## src/rtl/sin_meas_pkg.sv

```systemverilog
// sin_meas_pkg: shared types, default widths and threshold helpers for the
// sine-stream measurement block (sin_meas) and its crossing detector (sin_xdet).
package sin_meas_pkg;

  localparam int unsigned DEF_DW       = 8;
  localparam int unsigned DEF_HYST     = 8;
  localparam int unsigned DEF_CNT_W    = 16;
  localparam int unsigned DEF_AVG_LOG2 = 2;
  localparam int unsigned DEF_TIMEOUT  = 65535;

  typedef enum logic [1:0] {
    IDLE = 2'd0,
    ARM  = 2'd1,
    MEAS = 2'd2
  } state_t;

  // Mid-scale code of an offset-binary sample of width dw.
  function automatic int unsigned mid_f(input int unsigned dw);
    return 32'(1) << (dw - 1);
  endfunction

  // Lower hysteresis threshold (arming level).
  function automatic int unsigned lo_f(input int unsigned dw, input int unsigned hyst);
    return mid_f(dw) - hyst;
  endfunction

  // Upper hysteresis threshold (crossing level).
  function automatic int unsigned hi_f(input int unsigned dw, input int unsigned hyst);
    return mid_f(dw) + hyst;
  endfunction

endpackage

```

## src/rtl/sin_meas_xdet.sv

```systemverilog
// sin_xdet: converts the incoming sample to offset-binary and detects rising
// mid-scale crossings with hysteresis.
// Ports:
//   sclk, rst    clock, synchronous active-high reset
//   i_data       raw sample (two's complement when DATA_SIGNED=1)
//   i_valid      sample valid; state only advances on valid samples
//   o_u_c        offset-binary sample (combinational)
//   o_armed      armed flag (set by a sample <= LO)
//   o_xing_c     crossing pulse: valid sample, armed, and sample >= HI
module sin_xdet
  import sin_meas_pkg::*;
#(
  parameter int unsigned DW          = DEF_DW,
  parameter int unsigned DATA_SIGNED = 1,
  parameter int unsigned HYST        = DEF_HYST
) (
  input  logic          sclk,
  input  logic          rst,
  input  logic [DW-1:0] i_data,
  input  logic          i_valid,
  output logic [DW-1:0] o_u_c,
  output logic          o_armed,
  output logic          o_xing_c
);

  localparam logic [DW-1:0] MSB_MASK = DW'(mid_f(DW));
  localparam logic [DW-1:0] LO       = DW'(lo_f(DW, HYST));
  localparam logic [DW-1:0] HI       = DW'(hi_f(DW, HYST));

  logic r_armed;
  logic w_le_lo;
  logic w_ge_hi;

  // Flipping the MSB maps two's complement onto offset-binary.
  assign o_u_c    = (DATA_SIGNED != 0) ? (i_data ^ MSB_MASK) : i_data;
  assign w_le_lo  = (o_u_c <= LO);
  assign w_ge_hi  = (o_u_c >= HI);
  assign o_xing_c = i_valid & r_armed & w_ge_hi;
  assign o_armed  = r_armed;

  // Samples strictly between LO and HI leave the armed flag untouched.
  always_ff @(posedge sclk) begin
    if (rst) begin
      r_armed <= 1'b0;
    end else if (i_valid) begin
      if (w_le_lo)       r_armed <= 1'b1;
      else if (o_xing_c) r_armed <= 1'b0;
    end
  end

endmodule

```

## src/rtl/sin_meas.sv

```systemverilog
// sin_meas: measures average period (in valid samples) and min/max/pk-pk
// amplitude of a sample stream over 2^AVG_LOG2 periods between rising
// mid-scale crossings; reports each result with a one-cycle meas_v strobe.
// Ports:
//   sclk, rst          clock, synchronous active-high reset
//   data_i, data_v     sample and valid strobe
//   period_o           averaged period (window sum >> AVG_LOG2)
//   max_o/min_o        window extremes, offset-binary
//   pkpk_o             max_o - min_o
//   meas_v             one-cycle pulse when the results update
//   lock_o             set on a completed window, cleared on loss of lock
//   timeout_o          sticky loss-of-lock flag, cleared on next window
module sin_meas
  import sin_meas_pkg::*;
#(
  parameter int unsigned DW          = DEF_DW,
  parameter int unsigned DATA_SIGNED = 1,
  parameter int unsigned HYST        = DEF_HYST,
  parameter int unsigned CNT_W       = DEF_CNT_W,
  parameter int unsigned AVG_LOG2    = DEF_AVG_LOG2,
  parameter int unsigned TIMEOUT     = DEF_TIMEOUT
) (
  input  logic             sclk,
  input  logic             rst,
  input  logic [DW-1:0]    data_i,
  input  logic             data_v,
  output logic [CNT_W-1:0] period_o,
  output logic [DW-1:0]    max_o,
  output logic [DW-1:0]    min_o,
  output logic [DW-1:0]    pkpk_o,
  output logic             meas_v,
  output logic             lock_o,
  output logic             timeout_o
);

  localparam int unsigned SUM_W  = CNT_W + AVG_LOG2;
  localparam int unsigned PCNT_W = AVG_LOG2 + 1;
  localparam int unsigned NPER   = 32'(1) << AVG_LOG2;
  localparam logic [DW-1:0] ONES = {DW{1'b1}};

  state_t             r_state;
  logic [CNT_W-1:0]   r_scnt;
  logic [SUM_W-1:0]   r_sum;
  logic [PCNT_W-1:0]  r_pcnt;
  logic [DW-1:0]      r_min;
  logic [DW-1:0]      r_max;
  logic [CNT_W-1:0]   r_period;
  logic [DW-1:0]      r_max_o;
  logic [DW-1:0]      r_min_o;
  logic [DW-1:0]      r_pkpk;
  logic               r_meas_v;
  logic               r_lock;
  logic               r_timeout;

  logic [DW-1:0]      w_u;
  logic               w_armed;
  logic               w_xing;
  logic [CNT_W-1:0]   w_scnt_inc;
  logic [SUM_W-1:0]   w_sum_n;
  logic [PCNT_W-1:0]  w_pcnt_n;
  logic               w_close;
  logic               w_tmo;
  logic [DW-1:0]      w_min_n;
  logic [DW-1:0]      w_max_n;

  sin_xdet #(
    .DW          (DW),
    .DATA_SIGNED (DATA_SIGNED),
    .HYST        (HYST)
  ) u_xdet (
    .sclk     (sclk),
    .rst      (rst),
    .i_data   (data_i),
    .i_valid  (data_v),
    .o_u_c    (w_u),
    .o_armed  (w_armed),
    .o_xing_c (w_xing)
  );

  // Next-value helpers; the current sample is always folded into the trackers.
  assign w_scnt_inc = r_scnt + CNT_W'(1);
  assign w_sum_n    = r_sum + SUM_W'(w_scnt_inc);
  assign w_pcnt_n   = r_pcnt + PCNT_W'(1);
  assign w_close    = (w_pcnt_n == PCNT_W'(NPER));
  assign w_tmo      = (w_scnt_inc == CNT_W'(TIMEOUT));
  assign w_min_n    = (w_u < r_min) ? w_u : r_min;
  assign w_max_n    = (w_u > r_max) ? w_u : r_max;

  assign period_o  = r_period;
  assign max_o     = r_max_o;
  assign min_o     = r_min_o;
  assign pkpk_o    = r_pkpk;
  assign meas_v    = r_meas_v;
  assign lock_o    = r_lock;
  assign timeout_o = r_timeout;

  // Measurement FSM, counters, trackers and result registers.
  always_ff @(posedge sclk) begin
    if (rst) begin
      r_state   <= IDLE;
      r_scnt    <= '0;
      r_sum     <= '0;
      r_pcnt    <= '0;
      r_min     <= ONES;
      r_max     <= '0;
      r_period  <= '0;
      r_max_o   <= '0;
      r_min_o   <= '0;
      r_pkpk    <= '0;
      r_meas_v  <= 1'b0;
      r_lock    <= 1'b0;
      r_timeout <= 1'b0;
    end else begin
      r_meas_v <= 1'b0;
      if (data_v) begin
        case (r_state)
          IDLE: begin
            r_scnt <= '0;
            if (w_armed) r_state <= ARM;
          end
          ARM: begin
            if (w_xing) begin
              r_scnt  <= '0;
              r_sum   <= '0;
              r_pcnt  <= '0;
              r_min   <= ONES;
              r_max   <= '0;
              r_state <= MEAS;
            end else if (r_scnt != CNT_W'(TIMEOUT)) begin
              // Saturate while waiting; no flag is raised before first lock.
              r_scnt <= w_scnt_inc;
            end
          end
          MEAS: begin
            r_scnt <= w_scnt_inc;
            r_min  <= w_min_n;
            r_max  <= w_max_n;
            if (w_xing) begin
              r_scnt <= '0;
              if (w_close) begin
                r_period  <= CNT_W'(w_sum_n >> AVG_LOG2);
                r_max_o   <= w_max_n;
                r_min_o   <= w_min_n;
                r_pkpk    <= w_max_n - w_min_n;
                r_meas_v  <= 1'b1;
                r_lock    <= 1'b1;
                r_timeout <= 1'b0;
                // Closing sample seeds the next window so windows abut.
                r_sum     <= '0;
                r_pcnt    <= '0;
                r_min     <= w_u;
                r_max     <= w_u;
              end else begin
                r_sum  <= w_sum_n;
                r_pcnt <= w_pcnt_n;
              end
            end else if (w_tmo) begin
              r_lock    <= 1'b0;
              r_timeout <= 1'b1;
              r_scnt    <= '0;
              r_state   <= IDLE;
            end
          end
          default: r_state <= IDLE;
        endcase
      end
    end
  end

endmodule
```

## config.mk

```make
export PLATFORM = ihp-sg13g2
export DESIGN_NAME = sin_meas
export DESIGN_NICKNAME = d
export VERILOG_FILES = /design/src/rtl/sin_meas_pkg.sv /design/src/rtl/sin_meas_xdet.sv /design/src/rtl/sin_meas.sv
export SDC_FILE = /design/constraint.sdc
export NUM_CORES = 1
export LEC_CHECK = 0
export ABC_AREA = 1
export BUFFER_PORTS_ARGS = -buffer_cell sg13g2_buf_4
export CORE_MARGIN = 24
export CORE_UTILIZATION = 45
export DETAILED_ROUTE_END_ITERATION = 10
export GPL_ROUTABILITY_DRIVEN = 0
export GPL_TIMING_DRIVEN = 1
export PLACE_DENSITY = 0.63
export REMOVE_ABC_BUFFERS = 1
export SYNTH_ARGS = -nofsm -noshare
export SYNTH_HDL_FRONTEND = slang
export SYNTH_HIERARCHICAL = 1
export SYNTH_SLANG_ARGS = --single-unit
```

## constraint.sdc

```tcl
create_clock -name sclk -period 3.3 [get_ports sclk]
set_input_delay 0.66 -clock sclk [delete_from_list [all_inputs] [get_ports sclk]]
set_output_delay 0.66 -clock sclk [all_outputs]
set_load 0.02 [all_outputs]
```

==> results.txt, run 1 <==
The run finished, with violations left. The checks that failed: max-fanout violations. The cell count after synthesis came out at 785. After detailed placement, the total cell area comes to 12200 um2. The cell area after synthesis came out at 10700 um2. The residual antenna-violating net count after detailed routing came out at 0.

The post-synthesis cell type count came out at 32. The total stage count of the critical path is 23. The HPWL reported at the end of detailed placement came out at 15.7 mm. The largest individual stage delay along the critical path comes from the cell sg13g2_o21ai_1. The placeable core region came out at 23200 um2. Setup repair after global routing left no endpoint under its margin. The number of max-fanout violations in the final report was 1. The post-detailed-routing wire length is 19.8 mm. The worst setup path is of the primary input to flip-flop kind. The fraction of layout instances using a drive strength above 1 is 11.1%. The row count came out at 40.

In this run the register-to-register setup slack is 0.66 ns. In this design, the stage delay of the slowest critical-path cell is 0.20 ns. The overall die height is 202 um. The measured slew at the worst slew-check pin came out at 0.465 ns. The critical path contains buffers and inverters numbering 3 combined. TritonCTS built the clock tree. In this run, synthesis produced a sequential element count of 99.

The count of clock tree sinks came out at 99. The tightest min-delay check is of the flip-flop to flip-flop type. The number of global-route vias before repair came out at 5349.

Static timing analysis puts the maximum clock frequency at 378 MHz. The net count of the finished layout came out at 974. The final critical path time including I/O delays and setup came out at 2.64 ns.

Ranked by total cell area, the synthesized netlist is headed by sg13g2_dfrbpq_1, sg13g2_nand2_1, sg13g2_a21oi_1. The average instance area after synthesis came out at 13.6 um2. Headroom to the max-slew limit came out at 81.5%. The H-tree was split into 4 levels.

The switching portion of total power came out at 16.0%. Of the total power, registers draw 56.8%. Dividing the detail-routed via count by the number of cells gives 5.41.

The worst setup path is launched from a primary input. The starting DRC count in detailed routing is 223. The cell family contributing the most delay on the critical path is simple AND/OR/NAND/NOR gates. Traced cell by cell, the critical path runs through buf_4 -> inv_1 -> a22oi_1 -> nand3b_1 -> nor3_1 -> nand2_1 -> nand4_1 -> nand2_1 -> buf_2 -> o21ai_1 -> nand2_1 -> nand2_1 -> a21o_1 -> nand2_1 -> nand2_1 -> nand2_1 -> nand2_1 -> nand2_1 -> nand2_1 -> nand2_1 -> nor2_1 -> nor2_1 -> a21oi_1. The largest net degree at the start of global routing came out at 17.

The initial antenna violation count came out at 0. The full die area is 40800 um2. Clock-pin slew was measured on the worst setup and hold paths at 0.03 ns. Power spread over the standard cell area amounts to 219 nW/um2. The most critical setup path has its startpoint at data_i[6]. For this design the total switching power over the nets is 456 uW. Pin placement for this block handled 54 I/O pins.

The depth of the most critical reg-to-reg path is 21. The tap cell instance count is 0. The post-synthesis to final-layout area growth is 22.0%.

Following the worst setup path forward leads to its endpoint at pkpk_o[6]$_SDFFE_PP0P_. The width of the chip came out at 202 um. Data on the critical path arrives at its endpoint at 2.82 ns. The buffers inserted during post-CTS setup optimization is 0. The final cell utilization of the core came out at 56.0%. For this run, the number of Yosys warnings is 4.

The internal power is 2390 uW. The count of cells resized by post-cts repair came out at 0. The clock share of power is 38.6%. The top-area cell type share of the netlist area is 45.5%. The count of pins over their slew limit came out at 0. The number of diodes came out at 0. The proportion of synthesized chip area in sequential cells came out at 45.5%. The filler cells instantiated in the layout total 1358.

The critical hold path startpoint is r_pcnt[2]$_SDFFE_PP0P_. The total congestion overflow came out at 0. Across the run, the number of max-cap violations was 0. The cell with the most instances on the worst path is sg13g2_nand2_1.

For this run, design rule violations remaining after detail routing come to 0. The number of buffers between clock root and the deepest sink came out at 2. The CTS root buffer is sg13g2_buf_8.

The total number of vias is 5268. The starting density of the core is 45.9%. In this run the critical register-to-register path is captured at r_scnt[6]$_SDFFE_PP0P_. The post-route standard cell area excluding fillers came out at 13000 um2.

Combinational cells account for 4.6% of the total power. Along the worst path, the maximum fanout reaches 8. The post-detailed-route wirelength per cell is 20.3 um. The analysis attributes to cell leakage a power of 0.694 uW. The quantity of I/O buffers inserted on ports came out at 53. The period utilization is 80.2%. The largest clock skew in the final design came out at 0.0106 ns. The clock latency on the worst-skew pair is 0.30 ns. The largest vdd supply drop is 0.00511 V. The first-pass GRT wire length is 32.1 mm.

The biggest area contributor in the post-synthesis netlist is sg13g2_dfrbpq_1. Setup violations remaining at the end of the flow were counted as 0. The number of buffers inserted during clock tree synthesis came out at 17. The total global-route track usage came out at 6.53%.

The count of TritonRoute iterations in the first routing pass is 4. The number of failing hold endpoints at the final stage is 0. The startpoint identified for the worst register-to-register timing path is r_scnt[1]$_SDFFE_PP0P_. The critical path required time is 3.48 ns. The critical path capture point type is a flip-flop. The number of hold buffers added after cts is 0.
-- cell families after synthesis --
group | Yosys count | synth area share, %
flip-flops | 99 | 45.5
other | 2 | 0.136
AO/OA/AOI/OAI | 199 | 17.4
XOR/XNOR | 42 | 5.71
AND/OR/NAND/NOR | 308 | 23.4
buffers and inverters | 135 | 7.86
-- state kept, by name, indices dropped and copies added (netlist names), 2 cells and up --
signal and cells:
min_o 8, r_state 2, r_sum 18, r_pcnt 3, r_min 8, r_max 8
r_scnt 16, max_o 8, pkpk_o 8, period_o 16
-- how the worst min path moves through the flow --
stage | end | slack (ns) | cells after the start
final | r_pcnt[2]$_SDFFE_PP0P_ | 0.28 | 1
after detailed placement | r_pcnt[2]$_SDFFE_PP0P_ | 0.28 | 1
after CTS | r_pcnt[2]$_SDFFE_PP0P_ | 0.29 | 1
after global routing | r_pcnt[2]$_SDFFE_PP0P_ | 0.30 | 1
after floorplan | r_pcnt[2]$_SDFFE_PP0P_ | 0.26 | 1
after global placement | r_pcnt[2]$_SDFFE_PP0P_ | 0.27 | 1
-- final cells by class --
cell class / count / area, um2 / share of cell area [%]
clock inverter: 13 / 70.8 / 0.544
timing repair buffer: 101 / 1130 / 8.67
sequential: 99 / 4850 / 37.3
clock buffer: 17 / 749 / 5.76
inverter: 96 / 532 / 4.08
multi-input combinational: 549 / 4970 / 38.2
tie: 99 / 719 / 5.52
-- routing by layer --
| metal | share of wire [%] | global-route usage (%) | vias up | wire length, um |
|---|---|---|---|---|
| Metal2 | 57 | 16.8 | 2314 | 11200 |
| Metal1 | - | - | 2869 | - |
| Metal4 | 1.6 | 0 | 0 | 319 |
| Metal3 | 42 | 10.0 | 85 | 8260 |
| Metal5 | 0 | 0 | - | 0 |
-- power by group through the flow --
stage	registers (uW)	clock network, uW	logic [uW]
CTS	1620	1130	128
finish	1620	1100	131
floorplan	1630	0	83.2
global route	1620	1170	148
global placement	1630	0	125
detailed placement	1630	0	128
-- Yosys cell counts (all sizes together) --
master  count
nand2     165
a21oi      99
dfrbpq     99
inv        96
o21ai      78
nor2       75
buf        39
xnor2      29
a22oi      19
nand2b     19
nand3      17
xor2       13
nor3       10
nand4       6
nor2b       6
a21o        3
and2        3
nor4        3
nand3b      2
or2         2
tiehi       2
-- placed cells by master, fill, tap and decap left out, drive strengths merged --
master,synthesis,layout
or2,2,2
xnor2,29,29
nand2b,19,19
inv,96,109
nor2,75,75
a21oi,99,99
o21ai,78,78
nor4,3,3
xor2,13,13
dfrbpq,99,99
nor3,10,10
a21o,3,3
a22oi,19,19
nand3b,2,2
tiehi,2,99
nand4,6,6
nand2,165,165
buf,39,118
and2,3,3
nor2b,6,6
nand3,17,17
-- metrics by stage --
| step | hold WS, ns | total power (uW) | std cells | setup TNS, ns | worst slack, ns |
|---|---|---|---|---|---|
| 4_1_cts | 0.288 | 2870 | 974 | 0 | 0.685 |
| 2_1_floorplan | 0.258 | 1720 | 843 | -0.0469 | -0.0177 |
| 3_5_place_dp | 0.279 | 1760 | 944 | 0 | 0.357 |
| 6_report | 0.284 | 2850 | 974 | 0 | 0.655 |
| 5_1_grt | 0.301 | 2940 | 974 | 0 | 0.378 |
| 3_3_place_gp | 0.267 | 1760 | 944 | 0 | 0.455 |
-- worst reg2reg max path: cells and delay by family, from the launching register on --
family,cells,stage delay (ns)
AOI/OAI and AO/OA,2,0.17
xor gates and xnor gates,1,0.15
buffers and inverters,2,0.26
DFF,1,0.23
and+or+nand+nor,16,1.68
Power figures use the tool's default switching activity.
==> run 2, diff against run 1 <==
- PLACE_DENSITY: 0.63 -> 0.66
- clock period: 3.3 -> 2.4 ns (I/O delays scaled with it)
==> run 2 against run 1 <==
The flow still finishes with violations (max-fanout violations). Die area is the same. Clock power rose by 38%. Sequential cell count is the same. Via count up 3.8%. Wire length rose by 2.1%. Highest routed layer unchanged.
==> results.txt, run 2 (synthesis results as in run 1) <==
The static leakage power came out at 0.640 uW (-7.7%). The tap cell instance count came out at 0 (unchanged). The post-detailed-routing wire length is 20.2 mm (+2.1%).

The worst hold path terminates at r_pcnt[2]$_SDFFE_PP0P_. The quantity of I/O buffers inserted on ports came to 53 (unchanged). The final-layout fill cell count is 1365 (+0.52%). The final instance count without filler cells came out at 1068 (+9.7%). The period utilization is 96.0%. The number of buffers between clock root and the deepest sink is 2 (unchanged). The final cell utilization of the core is 59.7% (+3.7 points). The count of TritonRoute iterations in the first routing pass came out at 4 (unchanged). The startpoint identified for the worst register-to-register timing path is r_scnt[0]$_SDFFE_PP0P_. The cell count after placement is 1014 (+7.4%).

The total Metal4 wirelength after detailed routing came out at 273 um (-14%). The measured slew at the worst slew-check pin came out at 0.262 ns (-0.202 ns). The clock latency on the worst-skew pair came out at 0.30 ns (about the same). The post-route standard cell area excluding fillers was 13900 um2 (+6.5%).

The worst-case headroom to the max-slew limit came to 89.5% (+8.1 points). Derived from the worst setup path, the maximum achievable clock frequency is 434 MHz. The total power came out at 3950 uW (+38%).

STA classifies the critical path startpoint as a flip-flop. The residual antenna-violating net count after detailed routing came out at 0 (unchanged). The count of pins over their slew limit is 0 (unchanged).

The largest clock skew in the final design came out at 0.00416 ns (-0.00641 ns). The flip-flop count of the largest register after layout is 18 (unchanged). The wire length on Metal3 is 9.48 mm (+15%). The count of unresolved DRC violations after routing is 0 (unchanged). The hold path depth came out at 1 (unchanged). The depth of the most critical reg-to-reg path is 24 (+14%). The total global-route track usage is 6.66% (+0.13 points).

The post-synthesis to final-layout area growth is 30.0%. The row count is 40 (unchanged). The CTS root buffer is sg13g2_buf_8. The run finished, with violations left. The first-pass GRT wire length came out at 32.2 mm (+0.38%). The final critical path time including I/O delays and setup is 2.30 ns. The overall die height was 202 um (unchanged).

The post-detailed-route wirelength per cell is 18.9 um (-6.9%). The number of failing hold endpoints at the final stage is 0 (unchanged). The count of max-cap constraint violations came out at 0 (unchanged). The net count of the finished layout is 1068 (+9.7%). The starting density of the core came to 45.9% (unchanged). The critical path capture point type is a flip-flop.

Setup repair after global routing could not meet its margin everywhere. The full die area came out at 40800 um2 (unchanged). The path class of the tightest hold or removal check is flip-flop to flip-flop.

The worst register-to-register path ends at r_sum[16]$_SDFFE_PP0P_. The largest net degree at the start of global routing was 17 (unchanged). The width of the chip came out at 202 um (unchanged). The register-to-register path setup slack came out at 0.1 ns (-0.56 ns). The critical path required time came out at 2.58 ns (-0.90 ns).

The H-tree depth came out at 4 (unchanged). The fraction of layout instances using a drive strength above 1 came to 14.0% (+2.9 points). The number of diodes is 0 (unchanged). The initial antenna violation count is 0 (unchanged). The maximum fanout along the worst path is 3 (-5).

The CTS clock-pin slew for the worst setup and hold paths is 0.03 ns (about the same). Leaving out fill and tap cells, the most frequent cell in the layout is sg13g2_nand2_1. The number of primary I/O pins is 54 (unchanged). The wire length on Metal2 is 10.4 mm (-6.7%). The library cells used most frequently in the layout, excluding fill and tap cells, are sg13g2_nand2_1, sg13g2_buf_1, sg13g2_inv_1, sg13g2_tiehi, sg13g2_dfrbpq_1.

The HPWL reported at the end of detailed placement is 15.9 mm (+1.2%). TritonCTS built the clock tree. The checks that failed: max-fanout violations. The starting DRC count in detailed routing is 205 (-8.1%). The placeable core region is 23200 um2 (unchanged). The worst path arrival time was 2.48 ns (-0.34 ns). The count of clock tree sinks came to 99 (unchanged). Ranked by flip-flop count, first place goes to r_sum. The instance area at placement is 12700 um2 (+4.3%). The worst hold path begins at r_pcnt[2]$_SDFFE_PP0P_.

The largest vdd supply drop came out at 0.00767 V (+50%). The number of buffers inserted during clock tree synthesis is 17 (unchanged). The number of max-fanout violations in the final report came out at 1 (unchanged). The number of endpoints failing setup at the final stage came out at 0 (unchanged).

The number of hold buffers added after cts came out at 0 (unchanged). The number of global-route vias before repair came out at 5579 (+4.3%). The total number of vias is 5467 (+3.8%). The total congestion overflow was 0 (unchanged). The number of vias per cell after detailed routing was 5.12 (-5.4%).

The power density of the placed cells was 285 nW/um2 (+30%). The worst setup path is of the flip-flop to flip-flop kind.
[run 2: metal layers]
metal   share of wire [%]  up-vias  track usage [%]
Metal1                  -     3055                -
Metal2                 52     2360             15.3
Metal3                 47       52             11.6
Metal4                1.4        0                0
Metal5                  0        -                0
[run 2: worst max path at each step]
stage,endpoint,depth (start not counted),from
3_5_place_dp,pkpk_o[6]$_SDFFE_PP0P_,22,data_i[6]
4_1_cts,r_sum[16]$_SDFFE_PP0P_,23,r_scnt[2]$_SDFFE_PP0P_
2_1_floorplan,pkpk_o[7]$_SDFFE_PP0P_,13,data_i[7]
3_3_place_gp,pkpk_o[6]$_SDFFE_PP0P_,23,data_i[2]
6_report,r_sum[16]$_SDFFE_PP0P_,24,r_scnt[0]$_SDFFE_PP0P_
5_1_grt,r_sum[16]$_SDFFE_PP0P_,23,r_scnt[2]$_SDFFE_PP0P_
[run 2: cell type report]
class | count | area, um2 | area share, %
multi-input combinational | 549 | 5060 | 36.5
sequential | 99 | 4860 | 35.0
timing repair buffer | 195 | 1870 | 13.5
clock buffer | 17 | 749 | 5.40
tie | 99 | 719 | 5.18
inverter | 96 | 537 | 3.87
clock inverter | 13 | 70.8 | 0.510
[run 2: critical path, stage by stage (launching register included)]
cell,delay [ns]
sg13g2_dfrbpq_2,0.19
sg13g2_nand3_1,0.15
sg13g2_nor2_2,0.11
sg13g2_nand2_2,0.07
sg13g2_nor2_2,0.08
sg13g2_inv_2,0.04
sg13g2_nor3_2,0.13
sg13g2_nand2_2,0.09
sg13g2_nor2_2,0.07
sg13g2_buf_1,0.08
sg13g2_xor2_1,0.14
sg13g2_inv_2,0.05
sg13g2_buf_1,0.08
sg13g2_nor2_2,0.06
sg13g2_nor2_1,0.05
sg13g2_nand2_2,0.04
sg13g2_nand3_1,0.13
sg13g2_nand2_2,0.06
sg13g2_nand3_1,0.12
sg13g2_nand2_2,0.05
sg13g2_nand2_2,0.06
sg13g2_nand2_2,0.06
sg13g2_xor2_1,0.15
sg13g2_nand2_2,0.07
sg13g2_a21oi_2,0.06
[run 2: stage by stage]
step | TNS [ns] | worst slack, ns | hold slack (ns)
after CTS | 0 | 0.0511 | 0.278
after global placement | 0 | 0.00635 | 0.271
after floorplan | -23.78 | -0.738 | 0.258
final | 0 | 0.0953 | 0.281
after global routing | -1.79 | -0.162 | 0.288
after detailed placement | -0.127 | -0.0665 | 0.270
[run 2: where the power goes]
part           internal (uW)  switching [uW]  total (uW)
Sequential              2220            3.64        2230
Clock                   1010             504        1520
Combinational           75.3             126         202
Total                   3310             634        3950
[run 2: repair_timing]
| action | in CTS | in global routing |
|---|---|---|
| setup endpoints to repair | 0 | 28 |
| hold endpoints to repair | 0 | 0 |
| resized for setup | 0 | 38 |
| setup buffers | 0 | 24 |
==> run 3, diff against run 2 <==
- clock period: 2.4 -> 1.95 ns (I/O delays scaled with it)
==> run 3 against run 2 <==
The run ends with max-fanout violations, negative setup slack unresolved. Sequential cell count stayed put. Critical path depth rose by 1. Non-clock buffer count grew 186. Global-route usage rose by 1.4 points. Combinational power up 54%. Sequential power up 23%. Highest routed layer unchanged. Via count is 14% higher. Count of clock-buffer cells in the layout unchanged. Wire length grew 17%. Power is 25% higher. First-iteration DRC count rose by 48%. Final cell count is 17% higher.
==> results.txt, run 3 (synthesis results as in run 1) <==
The switching portion of total power came out at 16.6% (+0.57 points). The number of primary I/O pins is 54 (unchanged). The static leakage power is 0.567 uW (-11%). The tap cell instance count is 0 (unchanged).

The maximum clock frequency came out at 423 MHz (-2.5%). The worst path arrival time is 2.54 ns (+0.06 ns). The starting DRC count in detailed routing came out at 303 (+48%).

The flip-flop count of the largest register after layout is 18 (unchanged). The setup slack after layout came out at -0.413 ns (-0.509 ns). The reported net switching power is 821 uW (+30%). The count of TritonRoute iterations in the first routing pass is 4 (unchanged). The count of unresolved DRC violations after routing is 0 (unchanged).

The count of clock tree sinks is 99 (unchanged). The path with the worst hold slack has its endpoint at r_sum[7]$_SDFFE_PP0P_. The worst-case headroom to the max-slew limit came out at 86.6% (-2.9 points). Setup repair after global routing could not meet its margin everywhere. The post-detailed-routing wire length is 23.5 mm (+17%). The overall die height is 202 um (unchanged). The width of the chip is 202 um (unchanged). The clock share of power came out at 38.2% (-0.3 points). The number of max-fanout violations in the final report is 1 (unchanged). The final cell utilization of the core is 67.1% (+7.4 points). The combinational group share of total power is 6.3% (+1.2 points). The commonest non-fill, non-tap cell in the layout is sg13g2_buf_1.

The number of hold buffers added after cts came to 0 (unchanged). The first-pass GRT wire length is 39.0 mm (+21%). The net count of the finished layout is 1254 (+17%). The final-layout fill cell count is 1228 (-10%). The placeable core region is 23200 um2 (unchanged).

The row count is 40 (unchanged). The final instance count without filler cells came out at 1254 (+17%). The register with the most flip-flops in the final layout is r_sum. The number of buffers inserted during clock tree synthesis is 17 (unchanged). The total global-route track usage is 8.03% (+1.4 points). The area of the multi-input gates is 5250 um2 (+3.8%).

The initial antenna violation count is 0 (unchanged). The post-synthesis to final-layout area growth is 46.2%. The critical path class is flip-flop to flip-flop.

The final critical path time including I/O delays and setup is 2.36 ns (+0.0587 ns). The post-route worst hold slack came out at 0.266 ns (-0.0155 ns). The sequential cell area is 4860 um2 (about the same). The total power is 4940 uW (+25%). The largest clock skew in the final design came to 0.00531 ns (+0.00115 ns). The worst hold path belongs to the class primary input to flip-flop.

The CTS clock-pin slew for the worst setup and hold paths is 0.03 ns (about the same). The critical path required time came to 2.13 ns (-0.45 ns). The number of vias per cell after detailed routing came out at 4.97 (-2.9%). The count of max-cap constraint violations came out at 0 (unchanged).

The startpoint identified for the worst register-to-register timing path is r_scnt[1]$_SDFFE_PP0P_. The clock latency on the worst-skew pair came out at 0.30 ns (about the same). The residual antenna-violating net count after detailed routing is 0 (unchanged). The checks that failed: max-fanout violations, negative setup slack.

The depth of the most critical reg-to-reg path came out at 25 (+4.2%). The total congestion overflow came out at 0 (unchanged). The starting density of the core is 45.9% (unchanged). The share of total power in sequential cells is 55.5% (-0.9 points).

STA classifies the critical path startpoint as a flip-flop. The fraction of layout instances using a drive strength above 1 is 18.7% (+4.8 points). The tree is rooted in a sg13g2_buf_8. The quantity of I/O buffers inserted on ports came out at 53 (unchanged). The maximum fanout along the worst path is 3 (unchanged).

The number of buffers between clock root and the deepest sink is 2 (unchanged). STA classifies the critical path endpoint as a flip-flop. The internal power is 4110 uW (+24%). The measured slew at the worst slew-check pin came to 0.335 ns (+0.0731 ns). The worst slack after detailed placement is -0.437 ns (-0.370 ns).

The number of endpoints failing setup at the final stage is 37 (+37). The period utilization is 121% (+25 points). The library cells used most frequently in the layout, excluding fill and tap cells, are sg13g2_buf_1, sg13g2_nand2_1, sg13g2_inv_1, sg13g2_tiehi, sg13g2_dfrbpq_1.

The count of pins over their slew limit came to 0 (unchanged). The flow ran to the end, but the final reports show violations. The number of global-route vias before repair came out at 6483 (+16%). The H-tree depth is 4 (unchanged).

TritonCTS built the clock tree. The number of diodes came out at 0 (unchanged). The largest net degree at the start of global routing was 17 (unchanged).

The cell count after placement is 1125 (+11%). The hold path depth is 2 (+1). The number of failing hold endpoints at the final stage is 0 (unchanged). The HPWL reported at the end of detailed placement is 16.6 mm (+3.9%). The total number of vias came to 6236 (+14%).

The post-detailed-route wirelength per cell is 18.8 um (-0.60%). The power density of the placed cells is 316 nW/um2 (+11%). The register-to-register path setup slack is -0.41 ns (-0.51 ns). The largest vdd supply drop is 0.0117 V (+53%). The full die area is 40800 um2 (unchanged).

The terminus of the critical flop-to-flop path is r_sum[16]$_SDFFE_PP0P_. The critical hold path startpoint is rst.
[run 3: cell types whose count changed in the layout (fill, tap and decap cells not counted), sizes merged]
cell	delta
buf	+186
[run 3: final cells by class]
cell class | count | area share [%]
multi-input combinational | 549 | 33.7
sequential | 99 | 31.2
timing repair buffer | 381 | 21.8
clock buffer | 17 | 4.81
tie | 99 | 4.61
inverter | 96 | 3.51
clock inverter | 13 | 0.454
[run 3: critical path, cell delays in order (launching register included)]
cell and delay, ns:
sg13g2_dfrbpq_2 0.19, sg13g2_nand3_1 0.13, sg13g2_nor2_2 0.10, sg13g2_nand2_2 0.07, sg13g2_nor2_2 0.08, sg13g2_inv_2 0.04
sg13g2_nor3_2 0.12, sg13g2_nand2_2 0.08, sg13g2_nor2_2 0.07, sg13g2_buf_1 0.08, sg13g2_nand2_2 0.06, sg13g2_nor2_2 0.07
sg13g2_nand2_2 0.06, sg13g2_buf_1 0.08, sg13g2_xnor2_1 0.10, sg13g2_inv_1 0.06, sg13g2_nor2_1 0.05, sg13g2_nand2b_1 0.12
sg13g2_nor2_2 0.07, sg13g2_nand3_1 0.13, sg13g2_nand2_2 0.06, sg13g2_nand2_2 0.06, sg13g2_nand2_2 0.07, sg13g2_xor2_1 0.15
sg13g2_nand2_2 0.07, sg13g2_a21oi_2 0.06
[run 3: metal layers]
| metal | up-vias | GRT usage, % | wire length (um) |
|---|---|---|---|
| Metal4 | 0 | 0.467 | 772 |
| Metal1 | 3434 | - | - |
| Metal2 | 2684 | 19.8 | 12700 |
| Metal3 | 118 | 12.7 | 10100 |
| Metal5 | - | 0 | 0 |
[run 3: through the flow]
stage	TNS (ns)	instance area (um2)
final	-10.97	15600
after global routing	-18.17	15600
after CTS	-6.42	15500
after detailed placement	-9.02	13700
after global placement	-8.36	13700
after floorplan	-45.87	11100
[run 3: worst max path at each step]
stage | from | end | slack, ns | cells after the start
2_1_floorplan | data_i[7] | pkpk_o[7]$_SDFFE_PP0P_ | -1.10 | 13
3_3_place_gp | data_i[2] | pkpk_o[6]$_SDFFE_PP0P_ | -0.39 | 24
3_5_place_dp | data_i[7] | pkpk_o[6]$_SDFFE_PP0P_ | -0.44 | 22
4_1_cts | r_scnt[0]$_SDFFE_PP0P_ | r_sum[16]$_SDFFE_PP0P_ | -0.25 | 22
5_1_grt | r_scnt[1]$_SDFFE_PP0P_ | r_sum[16]$_SDFFE_PP0P_ | -0.63 | 23
6_report | r_scnt[1]$_SDFFE_PP0P_ | r_sum[16]$_SDFFE_PP0P_ | -0.41 | 25
[run 3: repair_timing]
action / CTS / global route
pin swaps: 30 / 58
gates resized for setup: 42 / 63
setup buffers: 147 / 26
endpoints found under the setup margin: 34 / 46
[run 3: power by group through the flow]
stage	clock network [uW]	registers (uW)	logic [uW]
global placement	0	2760	264
detailed placement	0	2760	265
finish	1890	2740	311
global route	2010	2740	346
CTS	1930	2740	294
floorplan	0	2760	141
